==> src/rtl/signed_to_unsigned_stream_if.sv <==
// Stream interface for the signed->offset-binary converter: enable-strobed
// input side, valid/ready output side, plus the overrun status/clear pair.
interface signed_to_unsigned_stream_if #(
  parameter int unsigned DATA_W = 14
);
  logic [DATA_W-1:0] dds_data_signed;
  logic              dds_signed_en;
  logic              dds_ready;
  logic [DATA_W-1:0] dds_data_unsigned;
  logic              dds_unsigned_en;
  logic              dds_unsigned_ready;
  logic              dds_unsigned_last;
  logic              overrun;
  logic              overrun_clr;

  // Environment side: drives samples, downstream ready and the clear.
  modport master (
    output dds_data_signed,
    output dds_signed_en,
    input  dds_ready,
    input  dds_data_unsigned,
    input  dds_unsigned_en,
    output dds_unsigned_ready,
    input  dds_unsigned_last,
    input  overrun,
    output overrun_clr
  );

  // Converter side.
  modport slave (
    input  dds_data_signed,
    input  dds_signed_en,
    output dds_ready,
    output dds_data_unsigned,
    output dds_unsigned_en,
    input  dds_unsigned_ready,
    output dds_unsigned_last,
    output overrun,
    input  overrun_clr
  );
endinterface

==> src/rtl/signed_to_unsigned_stream.sv <==
// Signed DDS/ADC sample -> offset-binary unsigned (u = MID - s, wrapping),
// presented as a valid/ready stream behind a 2-entry skid buffer (OUT + SKID),
// with frame-last tagging every FRAME_LEN accepted samples and a sticky
// overrun flag for strobes that arrive while the buffer is full.
module signed_to_unsigned_stream #(
  parameter int unsigned DATA_W    = 14,
  parameter int unsigned FRAME_LEN = 1024,
  parameter int unsigned CNT_W     = 16
) (
  input  logic                          clk,
  input  logic                          rst,
  signed_to_unsigned_stream_if.slave    strm
);

  localparam logic [DATA_W-1:0] MID      = {1'b0, {(DATA_W-1){1'b1}}};
  localparam logic [CNT_W-1:0]  LAST_CNT = CNT_W'(FRAME_LEN - 1);

  typedef enum logic [1:0] {
    ST_EMPTY,
    ST_ONE,
    ST_FULL
  } state_t;

  state_t            state_q, state_d;
  logic [DATA_W-1:0] out_data_q, out_data_d;
  logic              out_last_q, out_last_d;
  logic [DATA_W-1:0] skid_data_q, skid_data_d;
  logic              skid_last_q, skid_last_d;
  logic [CNT_W-1:0]  cnt_q, cnt_d;
  logic              ovr_q, ovr_d;

  logic              accept;
  logic              drain;
  logic              in_last;
  logic [DATA_W-1:0] in_conv;

  // Ready and valid come straight from the occupancy register, so there is
  // no combinational path from dds_unsigned_ready back to dds_ready.
  assign strm.dds_ready         = (state_q != ST_FULL);
  assign strm.dds_unsigned_en   = (state_q != ST_EMPTY);
  assign strm.dds_data_unsigned = out_data_q;
  assign strm.dds_unsigned_last = out_last_q;
  assign strm.overrun           = ovr_q;

  assign accept  = strm.dds_signed_en && (state_q != ST_FULL);
  assign drain   = (state_q != ST_EMPTY) && strm.dds_unsigned_ready;
  assign in_conv = MID - strm.dds_data_signed;
  assign in_last = (cnt_q == LAST_CNT);

  // Occupancy FSM, data movement between input/OUT/SKID, frame count, overrun.
  always_comb begin
    state_d     = state_q;
    out_data_d  = out_data_q;
    out_last_d  = out_last_q;
    skid_data_d = skid_data_q;
    skid_last_d = skid_last_q;
    cnt_d       = cnt_q;
    ovr_d       = ovr_q;

    unique case (state_q)
      ST_EMPTY: begin
        if (accept) begin
          out_data_d = in_conv;
          out_last_d = in_last;
          state_d    = ST_ONE;
        end
      end
      ST_ONE: begin
        if (accept && !drain) begin
          skid_data_d = in_conv;
          skid_last_d = in_last;
          state_d     = ST_FULL;
        end else if (accept && drain) begin
          out_data_d = in_conv;
          out_last_d = in_last;
        end else if (drain) begin
          state_d = ST_EMPTY;
        end
      end
      ST_FULL: begin
        if (drain) begin
          out_data_d = skid_data_q;
          out_last_d = skid_last_q;
          state_d    = ST_ONE;
        end
      end
      default: state_d = ST_EMPTY;
    endcase

    if (accept) begin
      cnt_d = in_last ? '0 : cnt_q + CNT_W'(1);
    end

    if (strm.dds_signed_en && (state_q == ST_FULL)) begin
      ovr_d = 1'b1;
    end else if (strm.overrun_clr) begin
      ovr_d = 1'b0;
    end
  end

  // State register with synchronous reset; reset discards buffered samples.
  always_ff @(posedge clk) begin
    if (rst) begin
      state_q     <= ST_EMPTY;
      out_data_q  <= '0;
      out_last_q  <= 1'b0;
      skid_data_q <= '0;
      skid_last_q <= 1'b0;
      cnt_q       <= '0;
      ovr_q       <= 1'b0;
    end else begin
      state_q     <= state_d;
      out_data_q  <= out_data_d;
      out_last_q  <= out_last_d;
      skid_data_q <= skid_data_d;
      skid_last_q <= skid_last_d;
      cnt_q       <= cnt_d;
      ovr_q       <= ovr_d;
    end
  end

endmodule

==> src/flat_wrapper.sv <==
// flat-port wrapper written by rule: the top's interface ports become plain ports
module signed_to_unsigned_stream_flat 
#(
  parameter int unsigned DATA_W    = 14,
  parameter int unsigned FRAME_LEN = 1024,
  parameter int unsigned CNT_W     = 16
)
  (clk, rst, strm_dds_data_signed, strm_dds_signed_en, strm_dds_ready, strm_dds_data_unsigned, strm_dds_unsigned_en, strm_dds_unsigned_ready, strm_dds_unsigned_last, strm_overrun, strm_overrun_clr);
  signed_to_unsigned_stream_if #(.DATA_W(DATA_W)) strm_i ();
  input  logic clk;
  input  logic rst;
  input wire logic [$bits(strm_i.dds_data_signed)-1:0] strm_dds_data_signed;
  input wire logic [$bits(strm_i.dds_signed_en)-1:0] strm_dds_signed_en;
  output wire logic [$bits(strm_i.dds_ready)-1:0] strm_dds_ready;
  output wire logic [$bits(strm_i.dds_data_unsigned)-1:0] strm_dds_data_unsigned;
  output wire logic [$bits(strm_i.dds_unsigned_en)-1:0] strm_dds_unsigned_en;
  input wire logic [$bits(strm_i.dds_unsigned_ready)-1:0] strm_dds_unsigned_ready;
  output wire logic [$bits(strm_i.dds_unsigned_last)-1:0] strm_dds_unsigned_last;
  output wire logic [$bits(strm_i.overrun)-1:0] strm_overrun;
  input wire logic [$bits(strm_i.overrun_clr)-1:0] strm_overrun_clr;
  assign strm_i.dds_data_signed = strm_dds_data_signed;
  assign strm_i.dds_signed_en = strm_dds_signed_en;
  assign strm_dds_ready = strm_i.dds_ready;
  assign strm_dds_data_unsigned = strm_i.dds_data_unsigned;
  assign strm_dds_unsigned_en = strm_i.dds_unsigned_en;
  assign strm_i.dds_unsigned_ready = strm_dds_unsigned_ready;
  assign strm_dds_unsigned_last = strm_i.dds_unsigned_last;
  assign strm_overrun = strm_i.overrun;
  assign strm_i.overrun_clr = strm_overrun_clr;
  signed_to_unsigned_stream #(.DATA_W(DATA_W), .FRAME_LEN(FRAME_LEN), .CNT_W(CNT_W)) u_core (.clk(clk), .rst(rst), .strm(strm_i));
endmodule
==> config.mk <==
export PLATFORM = ihp-sg13g2
export DESIGN_NAME = signed_to_unsigned_stream_flat
export DESIGN_NICKNAME = d
export VERILOG_FILES = /design/src/rtl/signed_to_unsigned_stream_if.sv /design/src/rtl/signed_to_unsigned_stream.sv /design/src/flat_wrapper.sv
export SDC_FILE = /design/constraint.sdc
export NUM_CORES = 1
export LEC_CHECK = 0
export BUFFER_PORTS_ARGS = -buffer_cell sg13g2_buf_2
export CAP_MARGIN = 20
export CORE_MARGIN = 22
export CORE_UTILIZATION = 30
export CTS_CLUSTER_SIZE = 8
export DETAILED_ROUTE_END_ITERATION = 8
export SLEW_MARGIN = 20
export SYNTH_ARGS = -nofsm -noshare
export SYNTH_HDL_FRONTEND = slang
export SYNTH_SLANG_ARGS = --single-unit
==> constraint.sdc <==
create_clock -name clk -period 2.75 [get_ports clk]
set_input_delay 0.275 -clock clk [delete_from_list [all_inputs] [get_ports clk]]
set_output_delay 0.275 -clock clk [all_outputs]
set_load 0.1 [all_outputs]
==> results of run 1 <==
[power by group]
part           total (W)  switching, W  internal, W
logic           0.000167      0.000119    0.0000481
clock network   0.000294      0.000165     0.000128
registers        0.00100    0.00000982     0.000993
[cells by family (layout without fill, tap and decap cells)]
kind of cell | Yosys count | after routing | share of synthesized area (%)
xor+xnor | 5 | 5 | 1.57
flops | 49 | 49 | 52.0
compound gates | 43 | 43 | 8.68
simple gates | 146 | 146 | 28.6
buf+inv | 28 | 85 | 5.50
other cells | 1 | 49 | 0.157
mux | 9 | 9 | 3.54
[synthesized netlist by cell type]
master    count
nand3b_1     14
inv_8         1
nand2b_1     27
and4_1        1
buf_1        12
o21ai_1       5
buf_4         3
inv_1         9
xor2_1        4
nor2_1       20
nand2_1      48
tiehi         1
dfrbpq_1     49
buf_2         1
a221oi_1      1
a22oi_1       3
nand4_1       5
nor2b_1       9
buf_8         2
nor4_1        3
or3_1         2
nand3_1       5
xnor2_1       1
nor3_2        4
or3_2         1
or4_1         1
nor3_1        5
or2_1         1
a21oi_1      34
mux2_1        9
[registers in the layout (all words and copies together), names as in the netlist]
register                       cells
u_core.cnt_q                      16
u_core.skid_data_q                14
u_core.strm.dds_data_unsigned     14
u_core.state_q                     2
u_core.strm.dds_unsigned_last      1
u_core.skid_last_q                 1
u_core.strm.overrun                1
[through the flow]
stage | hold WS (ps) | cell area, sq um | worst slack, ps
finish | 209 | 5440 | 1110
global route | 183 | 5440 | 984
CTS | 199 | 5440 | 1090
detailed placement | 287 | 5270 | 1250
global placement | 283 | 5270 | 1260
floorplan | 274 | 4970 | 1530
[area by class of cell]
| type | instances | area, sq um | area share (%) |
|---|---|---|---|
| clock inverters | 7 | 38.1 | 0.700 |
| clock buffers | 9 | 131 | 2.40 |
| tie cells | 49 | 356 | 6.54 |
| flip-flops and latches | 49 | 2400 | 44.1 |
| inverters | 10 | 67.1 | 1.23 |
| repair buffers | 59 | 494 | 9.07 |
| multi-input cells | 203 | 1960 | 35.9 |
[worst paths after layout]
check                                                          to                              from  depth (start not counted)
worst max-delay path                               strm_dds_ready                 u_core.state_q[1]                          5
worst min-delay path                            u_core.state_q[1]           strm_dds_unsigned_ready                          2
worst max register to register  u_core.strm.dds_data_unsigned[13]                 u_core.state_q[1]                          8
worst min register to register   u_core.strm.dds_data_unsigned[6]  u_core.strm.dds_data_unsigned[6]                          2
[worst reg2reg max path, stage by stage, from the launching register on]
cell and delay, ps:
dfrbpq_1 240, nor2b_1 260, buf_1 220, inv_8 50, buf_1 130, buf_1 170, mux2_1 160, nor2_1 30
nor3_1 70
[per-layer routing]
layer / global-route usage (%) / wire length, microns / vias to the layer above
Metal1: - / - / 1135
Metal2: 10.6 / 4630 / 896
Metal3: 5.95 / 3440 / 17
Metal5: 0 / 0 / -
Metal4: 0 / 55 / 0
==> summary.md, run 1 <==
| Metric | Value |
|---|---|
| Status | finished clean |
| Detailed placer's ending HPWL | between 6000 and 7000 microns |
| Mean Syn Cell Area | around 16 sq um |
| Total Power | 0.00146 W |
| Crit path max-delay family | buffers and inverters |
| Die Area | ~0.028 sq mm |
| Post-route ant nets | 0 |
| Grt ovf | 0 |
| Drt first-iter violations | 147 |
| Longest Clk Path Bufs | 2 |
| Gr usage total | ~4% |
| Final setup vio count | 0 |
| Most used cell, CP | buf_1 |
| P per Cell Area | ~270 mW/mm^2 |
| Postcts setup bufs | 0 |
| # fillers | about 1000 |
| Fin crit share | between 50% and 60% |
| Synthesized cell area | between 0.004 and 0.005 sq mm |
| Setup_tns | 0 ps |
| Antenna diodes | 0 |
| Initial antenna violation count | 0 |
| Share of layout cells above drive strength 1 | between 10% and 20% |
| Clock skew | around 5 ps |
| Register area share after synthesis | between 50% and 60% |
| Top cells by area, synth | dfrbpq_1 52%, nand2_1 7.5%, a21oi_1 6.7% |
| Most frequent cells in the layout | 49 x dfrbpq_1, 49 x tiehi, 48 x nand2_1, 36 x buf_2, 34 x a21oi_1 |
| #FFs+latches synth | around 50 |
| Largest area contributor in the netlist | dfrbpq_1 |
| Avg WL per Cell | 21.1 microns |
| Die height | 168 microns |
| Max-slew violations | 0 |
| Post-CTS Resized | 0 |
| WS Path Type | reg -> out |
| Worst EP required | 2480 ps |
| Core ar. | between 0.01 and 0.015 sq mm |
| Crit-path max FO | 7 |
| Max_slew headroom | ~89% |
| R2R Setup Slk | around 1300 ps |
| Num rows | 32 |
| Clock-pin slew on the worst setup and hold paths | about 50 ps |
| WL final | between 8000 and 9000 microns |
| Clock sink total | ~50 |
| DR vias/cell | 5.31 |
| Least-Margin Pin Slew | roughly 290 ps |
| CP Capture Type | output pin |
| Fin. Hold Viols | 0 |
| DP Cell Count | between 300 and 400 |
| CP cell instances | nor2b_1 -> buf_1 -> inv_8 -> buf_1 -> buf_2 |
| Max incr delay on CP | 260 ps |
| Final core occ | 36.3% |
| Slowest CP cell | nor2b_1 |
| Non-filler cells, final | slightly below 400 |
| Number of global-route vias before repair | 2088 |
| Max Cap Violations | 0 |
| First-pass GRT wire length | between 10000 and 15000 microns |
| TritonCTS clock tree | built |
| Max-fanout violation count | 0 |
| Root buffer cell | buf_4 |
| Fin crit period | 1640 ps |
| Hold Crit Class | in -> reg |
| Max Fclk | between 600 and 700 MHz |
| Num tapcells | 0 |
| Largest net degree at the start of global routing | 9 |
| # hold bufs at CTS | 0 |
| Buffers & Inverters on Critical Path | 4 |
| Peak supply drop | between 4000 and 5000 uV |
| I/O Pins | 37 |
| Clk Latency, worst-skew pair | ~240 ps |
| Yosys top cell area share | 52.0% |
| Via count | between 2000 and 2500 |
| Total CTS buffers | 9 |
| Unique masters post-synth | 30 |
| Iteration count of the initial detailed-routing pass | 4 |
| Critical path data arrival time | approximately 1400 ps |
| Initial core utilization | between 30% and 40% |
| # nets final | 400 |
| Area grow syn2layout | 17.8% |
| Mapped Cells | between 200 and 300 |
| Chip width | around 170 microns |
| CP Launch Type | flip-flop |
| Unrepaired setup endpoints after global routing | no |
| H-tree Lvls | 3 |
| LEAKAGE | slightly above 600 nW |
| Residual DRC count | 0 |
| Yosys warning count | 1 |
| I/O Buffers | 36 |
| GP Congestion | between 0.5 and 0.6 |
No activity file was read; power rests on OpenSTA's default activity.
==> inputs of run 2 (changes only) <==
==> constraint.sdc (replaced) <==
create_clock -name clk -period 1.5 [get_ports clk]
set_input_delay 0.15 -clock clk [delete_from_list [all_inputs] [get_ports clk]]
set_output_delay 0.15 -clock clk [all_outputs]
set_load 0.1 [all_outputs]
==> run 2 against run 1 <==
Critical path depth decreased by 1; worst hold slack got worse by 130 ps; worst setup slack worse by 920 ps; global-route usage stayed put; sequential cell count did not move; total power up 83%; clock power is 81% higher.
==> summary.md, run 2 (same netlist as run 1, synthesis figures left out) <==
| Metric | Value |
|---|---|
| Status | finished clean |
| Postcts setup bufs | 0 (unchanged) |
| CP Launch Type | flip-flop |
| Least-Margin Pin Slew | 341 ps (+54.3 ps) |
| Share of layout cells above drive strength 1 | 13.6% (+0.34 points) |
| Unrepaired setup endpoints after global routing | no |
| Max FFs per register | 16 (unchanged) |
| Max_slew headroom | 86.4% (-2.2 points) |
| Fin crit share | just under 90% |
| Worst hold start | strm_dds_unsigned_ready |
| Initial antenna violation count | 0 (unchanged) |
| Clock sink total | 49 (unchanged) |
| Max Cap Violations | 0 (unchanged) |
| Die height | 168 microns (unchanged) |
| R2R Setup Slk | 220 ps (-1070 ps) |
| Crit path max-delay family | buffers and inverters |
| Slowest CP cell | nor2b_1 |
| Chip width | 168 microns (unchanged) |
| Detailed placer's ending HPWL | 6330 microns (-0.88%) |
| Final Cell Area | 0.00550 sq mm (+1.0%) |
| Residual DRC count | 0 (unchanged) |
| Number of global-route vias before repair | 2200 (+5.4%) |
| Max incr delay on CP | 270 ps (about the same) |
| Dpl ws | 233 ps (-1010 ps) |
| Num rows | 32 (unchanged) |
| Antenna diodes | 0 (unchanged) |
| Setup_tns | 0 ps (unchanged) |
| TritonCTS clock tree | built |
| Worst Hold Path Cells | 2 (unchanged) |
| R2R depth | 4 (-4) |
| Drt first-iter violations | 64 (-56%) |
| Clock skew | 4.05 ps (-1.02 ps) |
| Gr usage total | 4.00% (unchanged) |
| Clk Latency, worst-skew pair | 230 ps (about the same) |
| Post-route ant nets | 0 (unchanged) |
| DR vias/cell | 5.18 (-2.3%) |
| Dpl cell area | 0.00533 sq mm (+1.0%) |
| Max Fclk | approximately 760 MHz |
| Fin. Hold Viols | 0 (unchanged) |
| Avg WL per Cell | 20.5 microns (-2.7%) |
| Grt ovf | 0 (unchanged) |
| CP Capture Type | output pin |
| H-tree Lvls | 3 (unchanged) |
| Metal2 wire length | 4420 microns (-4.6%) |
| Most frequent cells in the layout | 49 x dfrbpq_1, 49 x tiehi, 48 x nand2_1, 37 x buf_2, 34 x a21oi_1 |
| Max-slew violations | 0 (unchanged) |
| Fin crit period | 1310 ps |
| WL final | 8010 microns (-1.5%) |
| Largest register by flop count | u_core.cnt_q |
| Largest net degree at the start of global routing | 9 (unchanged) |
| # nets final | 405 (+1.3%) |
| Iteration count of the initial detailed-routing pass | 4 (unchanged) |
| Critical path data arrival time | 1160 ps (-210 ps) |
| Worst Hold End | u_core.state_q[1] |
| Final setup vio count | 0 (unchanged) |
| Peak supply drop | 5020 uV (+16%) |
| Metal3 Wirelength | 3530 microns (+2.6%) |
| GP Congestion | 0.512 (+0.47%) |
| LEAKAGE | 604 nW (-0.66%) |
| RR Endpoint | u_core.cnt_q[13] |
| P per Cell Area | 488 mW/mm^2 (+81%) |
| Die Area | 0.0282 sq mm (unchanged) |
| Worst EP required | 1350 ps (-1130 ps) |
| Area grow syn2layout | 19.0% |
| Core ar. | 0.0150 sq mm (unchanged) |
| RR Startpoint | u_core.cnt_q[1] |
| Clock-pin slew on the worst setup and hold paths | 50 ps (about the same) |
| I/O Pins | 37 (unchanged) |
| Max-fanout violation count | 0 (unchanged) |
| First-pass GRT wire length | 12900 microns (+0.51%) |
| Buffers & Inverters on Critical Path | 3 (-1) |
| Root buffer cell | buf_4 |
| Post-CTS Resized | 0 (unchanged) |
| I/O Buffers | 36 (unchanged) |
| Num tapcells | 0 (unchanged) |
| Initial core utilization | 30.8% (unchanged) |
| Total CTS buffers | 9 (unchanged) |
| PnR worst setup slack | 190 ps (-919 ps) |
| Crit-path max FO | 7 (unchanged) |
| Via count | 2027 (-1.0%) |
| # hold bufs at CTS | 0 (unchanged) |
| Hold Crit Class | in -> reg |
| Longest Clk Path Bufs | 2 (unchanged) |
| WS Path Type | reg -> out |
| Metal4 WL | 58 microns (+5.5%) |
| CP cell instances | nor2b_1 -> inv_8 -> buf_1 -> buf_2 |
## run 2: changes by cell type in the layout (fill, tap and decap cells not counted), sizes merged
cell and delta:
buf +5
## run 2: worst register-to-register path, delay by kind of cell, from the launching register on
family | cells | stage delay (ps)
AND/OR/NAND/NOR | 3 | 740
flip-flops | 1 | 230
multiplexers | 1 | 210
## run 2: per-layer routing
metal   share of wire (%)  track usage (%)  up-vias
Metal3                 44             6.31       17
Metal2                 55             10.1      869
Metal4               0.72                0        0
Metal5                  0                0        -
Metal1                  -                -     1141
## run 2: power by group
group / total [W] / switching (W) / internal (W)
Clock: 0.000533 / 0.000297 / 0.000235
Sequential: 0.00184 / 0.0000179 / 0.00182
Combinational: 0.000309 / 0.000218 / 0.0000910
## run 2: through the flow
stage | util [%] | power (W) | instances | hold slack, ps
after CTS | 36.7 | 0.00271 | 391 | 73.6
after floorplan | - | 0.00210 | 329 | 209
final | 36.7 | 0.00268 | 391 | 80.3
after global placement | 35.6 | 0.00217 | 375 | 284
after detailed placement | 35.6 | 0.00217 | 375 | 286
after global routing | 36.7 | 0.00278 | 391 | 59.7
## run 2: layout make-up
type | instances | area [sq um]
tie cells | 49 | 356
multi-input cells | 203 | 1960
fillers | 992 | 9480
clock inverters | 7 | 38.1
repair buffers | 64 | 548
inverters | 10 | 67.1
clock buffers | 9 | 131
flip-flops and latches | 49 | 2400
## run 2: how the worst max path moves through the flow
stage	slack [ps]	start	end	cells past startpoint
global placement	250	u_core.state_q[1]	u_core.strm.dds_data_unsigned[2]	5
global route	110	u_core.state_q[1]	strm_dds_ready	4
detailed placement	230	u_core.state_q[1]	u_core.cnt_q[13]	5
floorplan	280	u_core.state_q[1]	u_core.strm.dds_data_unsigned[0]	7
finish	190	u_core.state_q[1]	strm_dds_ready	4
CTS	170	u_core.state_q[1]	strm_dds_ready	4
==> inputs of run 3 (changes only) <==
--- a/config.mk
+++ b/config.mk
@@ -7,11 +7,10 @@
 export LEC_CHECK = 0
 export BUFFER_PORTS_ARGS = -buffer_cell sg13g2_buf_2
 export CAP_MARGIN = 20
-export CORE_MARGIN = 22
+export CORE_ASPECT_RATIO = 1.25
 export CORE_UTILIZATION = 30
 export CTS_CLUSTER_SIZE = 8
 export DETAILED_ROUTE_END_ITERATION = 8
-export SLEW_MARGIN = 20
 export SYNTH_ARGS = -nofsm -noshare
 export SYNTH_HDL_FRONTEND = slang
 export SYNTH_SLANG_ARGS = --single-unit
==> run 3 against run 2 <==
Global-route usage increased by 0.59 points; critical path depth is the same; wire length grew 0.97%; clock skew hardly changed; worst setup slack worse by 38 ps; count of clock-buffer cells in the layout unchanged; cell count up 0.51%; via count increased by 0.79%; sequential power about the same; total power grew 0.88%; largest cell class unchanged.
==> summary.md, run 3 (same netlist as run 1, synthesis figures left out) <==
| Metric | Value |
|---|---|
| Worst hold margin | 61.5 ps (-18.8 ps) |
| CP Launch Type | flip-flop |
| Share of layout cells above drive strength 1 | 13.7% (+0.19 points) |
| Critical path data arrival time | 1200 ps (+40 ps) |
| Initial core utilization | 30.7% (-0.089 points) |
| Number of global-route vias before repair | 2089 (-5.0%) |
| Detailed placer's ending HPWL | 6450 microns (+1.9%) |
| WL final | 8090 microns (+0.97%) |
| Longest Clk Path Bufs | 2 (unchanged) |
| Die height | 174 microns (+3.4%) |
| Core ar. | 0.0150 sq mm (+0.29%) |
| Postcts setup bufs | 0 (unchanged) |
| I/O Buffers | 36 (unchanged) |
| Max-fanout violation count | 0 (unchanged) |
| Most frequent cells in the layout | 49 x dfrbpq_1, 49 x tiehi, 48 x nand2_1, 36 x buf_2, 34 x a21oi_1 |
| Num rows | 36 (+13%) |
| Peak supply drop | 4340 uV (-13%) |
| Area grow syn2layout | 20.0% |
| Fin crit period | 1350 ps (+38.4 ps) |
| Avg WL per Cell | 20.6 microns (+0.46%) |
| Via count | 2043 (+0.79%) |
| Unrepaired setup endpoints after global routing | no |
| Root buffer cell | buf_4 |
| Max FFs per register | 16 (unchanged) |
| I/O Pins | 37 (unchanged) |
| Post-route ant nets | 0 (unchanged) |
| Die Area | 0.0254 sq mm (-10%) |
| Final setup vio count | 0 (unchanged) |
| Gr usage total | 4.59% (+0.59 points) |
| Clock sink total | 49 (unchanged) |
| Num tapcells | 0 (unchanged) |
| Clock-pin slew on the worst setup and hold paths | 50 ps (about the same) |
| Status | finished clean |
| Hold Crit Class | in -> reg |
| Least-Margin Pin Slew | 441 ps (+99.4 ps) |
| GP Congestion | 0.456 (-11%) |
| Total CTS buffers | 9 (unchanged) |
| Residual DRC count | 0 (unchanged) |
| Worst EP required | 1350 ps (about the same) |
| Antenna diodes | 0 (unchanged) |
| Largest register by flop count | u_core.cnt_q |
| Initial antenna violation count | 0 (unchanged) |
| LEAKAGE | 606 nW (+0.36%) |
| WS Path Type | reg -> out |
| Grt ovf | 0 (unchanged) |
| Max_slew headroom | 82.4% (-4.0 points) |
| Clk Latency, worst-skew pair | 240 ps (about the same) |
| Drt first-iter violations | 84 (+31%) |
| P per Cell Area | 488 mW/mm^2 (about the same) |
| H-tree Lvls | 3 (unchanged) |
| Post-CTS Resized | 0 (unchanged) |
| Iteration count of the initial detailed-routing pass | 4 (unchanged) |
| Max Fclk | 742 MHz (-2.8%) |
| DR vias/cell | 5.20 (+0.28%) |
| # fillers | 990 (-0.20%) |
| Fin. Hold Viols | 0 (unchanged) |
| Largest net degree at the start of global routing | 9 (unchanged) |
| TritonCTS clock tree | built |
| Clock skew | 4.02 ps (-0.0326 ps) |
| Chip width | 146 microns (-13%) |
| Setup_tns | 0 ps (unchanged) |
| # hold bufs at CTS | 0 (unchanged) |
| Fin crit share | 89.9% (+2.6 points) |
| Crit-path max FO | 8 (+1) |
| # nets final | 407 (+0.49%) |
| CP Capture Type | output pin |
| Max-slew violations | 0 (unchanged) |
| First-pass GRT wire length | 13100 microns (+1.7%) |
| Max Cap Violations | 0 (unchanged) |
==> run 3: cell count changes in the layout (fill, tap and decap cells not counted) <==
cell,delta
buf_1,+1
buf_2,-1
buf_8,+2
==> run 3: area by class of cell <==
cell class	instances	area (sq um)	share of cell area, %
Inverter	10	67.1	1.21
Clock inverter	7	38.1	0.688
Tie cell	49	356	6.42
Timing Repair Buffer	66	593	10.7
Clock buffer	9	131	2.36
Multi-Input combinational cell	203	1960	35.3
Sequential cell	49	2400	43.3
==> run 3: stage by stage <==
step / worst slack (ps) / cell area (sq um) / utilization (%) / total power (W) / instances
3_3_place_gp: 292 / 5370 / 35.8 / 0.00218 / 377
2_1_floorplan: 281 / 4970 / - / 0.00210 / 329
4_1_cts: 128 / 5540 / 36.9 / 0.00273 / 393
6_report: 152 / 5540 / 36.9 / 0.00270 / 393
3_5_place_dp: 238 / 5370 / 35.8 / 0.00219 / 377
5_1_grt: 55.1 / 5540 / 36.9 / 0.00282 / 393
==> run 3: path summary, 6_finish.rpt <==
kind | start | endpoint | slack [ps] | depth (start not counted)
setup / recovery | u_core.state_q[1] | strm_dds_ready | 150 | 4
hold / removal | rst | u_core.cnt_q[6] | 60 | 2
setup reg to reg | u_core.state_q[1] | u_core.strm.dds_data_unsigned[8] | 250 | 5
hold reg to reg | u_core.skid_data_q[5] | u_core.skid_data_q[5] | 300 | 2
==> run 3: worst max-delay path: stages (launching register included) <==
cell      delay (ps)
dfrbpq_1         240
nor2b_1          250
inv_8             60
buf_1            160
buf_2            240
==> run 3: metal layers <==
layer / up-vias / GRT usage, % / wire length, microns
Metal5: - / 0 / 0
Metal4: 0 / 0 / 130
Metal3: 23 / 6.58 / 3230
Metal2: 867 / 12.5 / 4730
Metal1: 1153 / - / -
==> run 3: power by group <==
group | internal (W) | switching (W) | total (W)
combinational | 0.000104 | 0.000219 | 0.000323
sequential | 0.00182 | 0.0000186 | 0.00184
clock | 0.000235 | 0.000306 | 0.000542
total | 0.00216 | 0.000543 | 0.00270
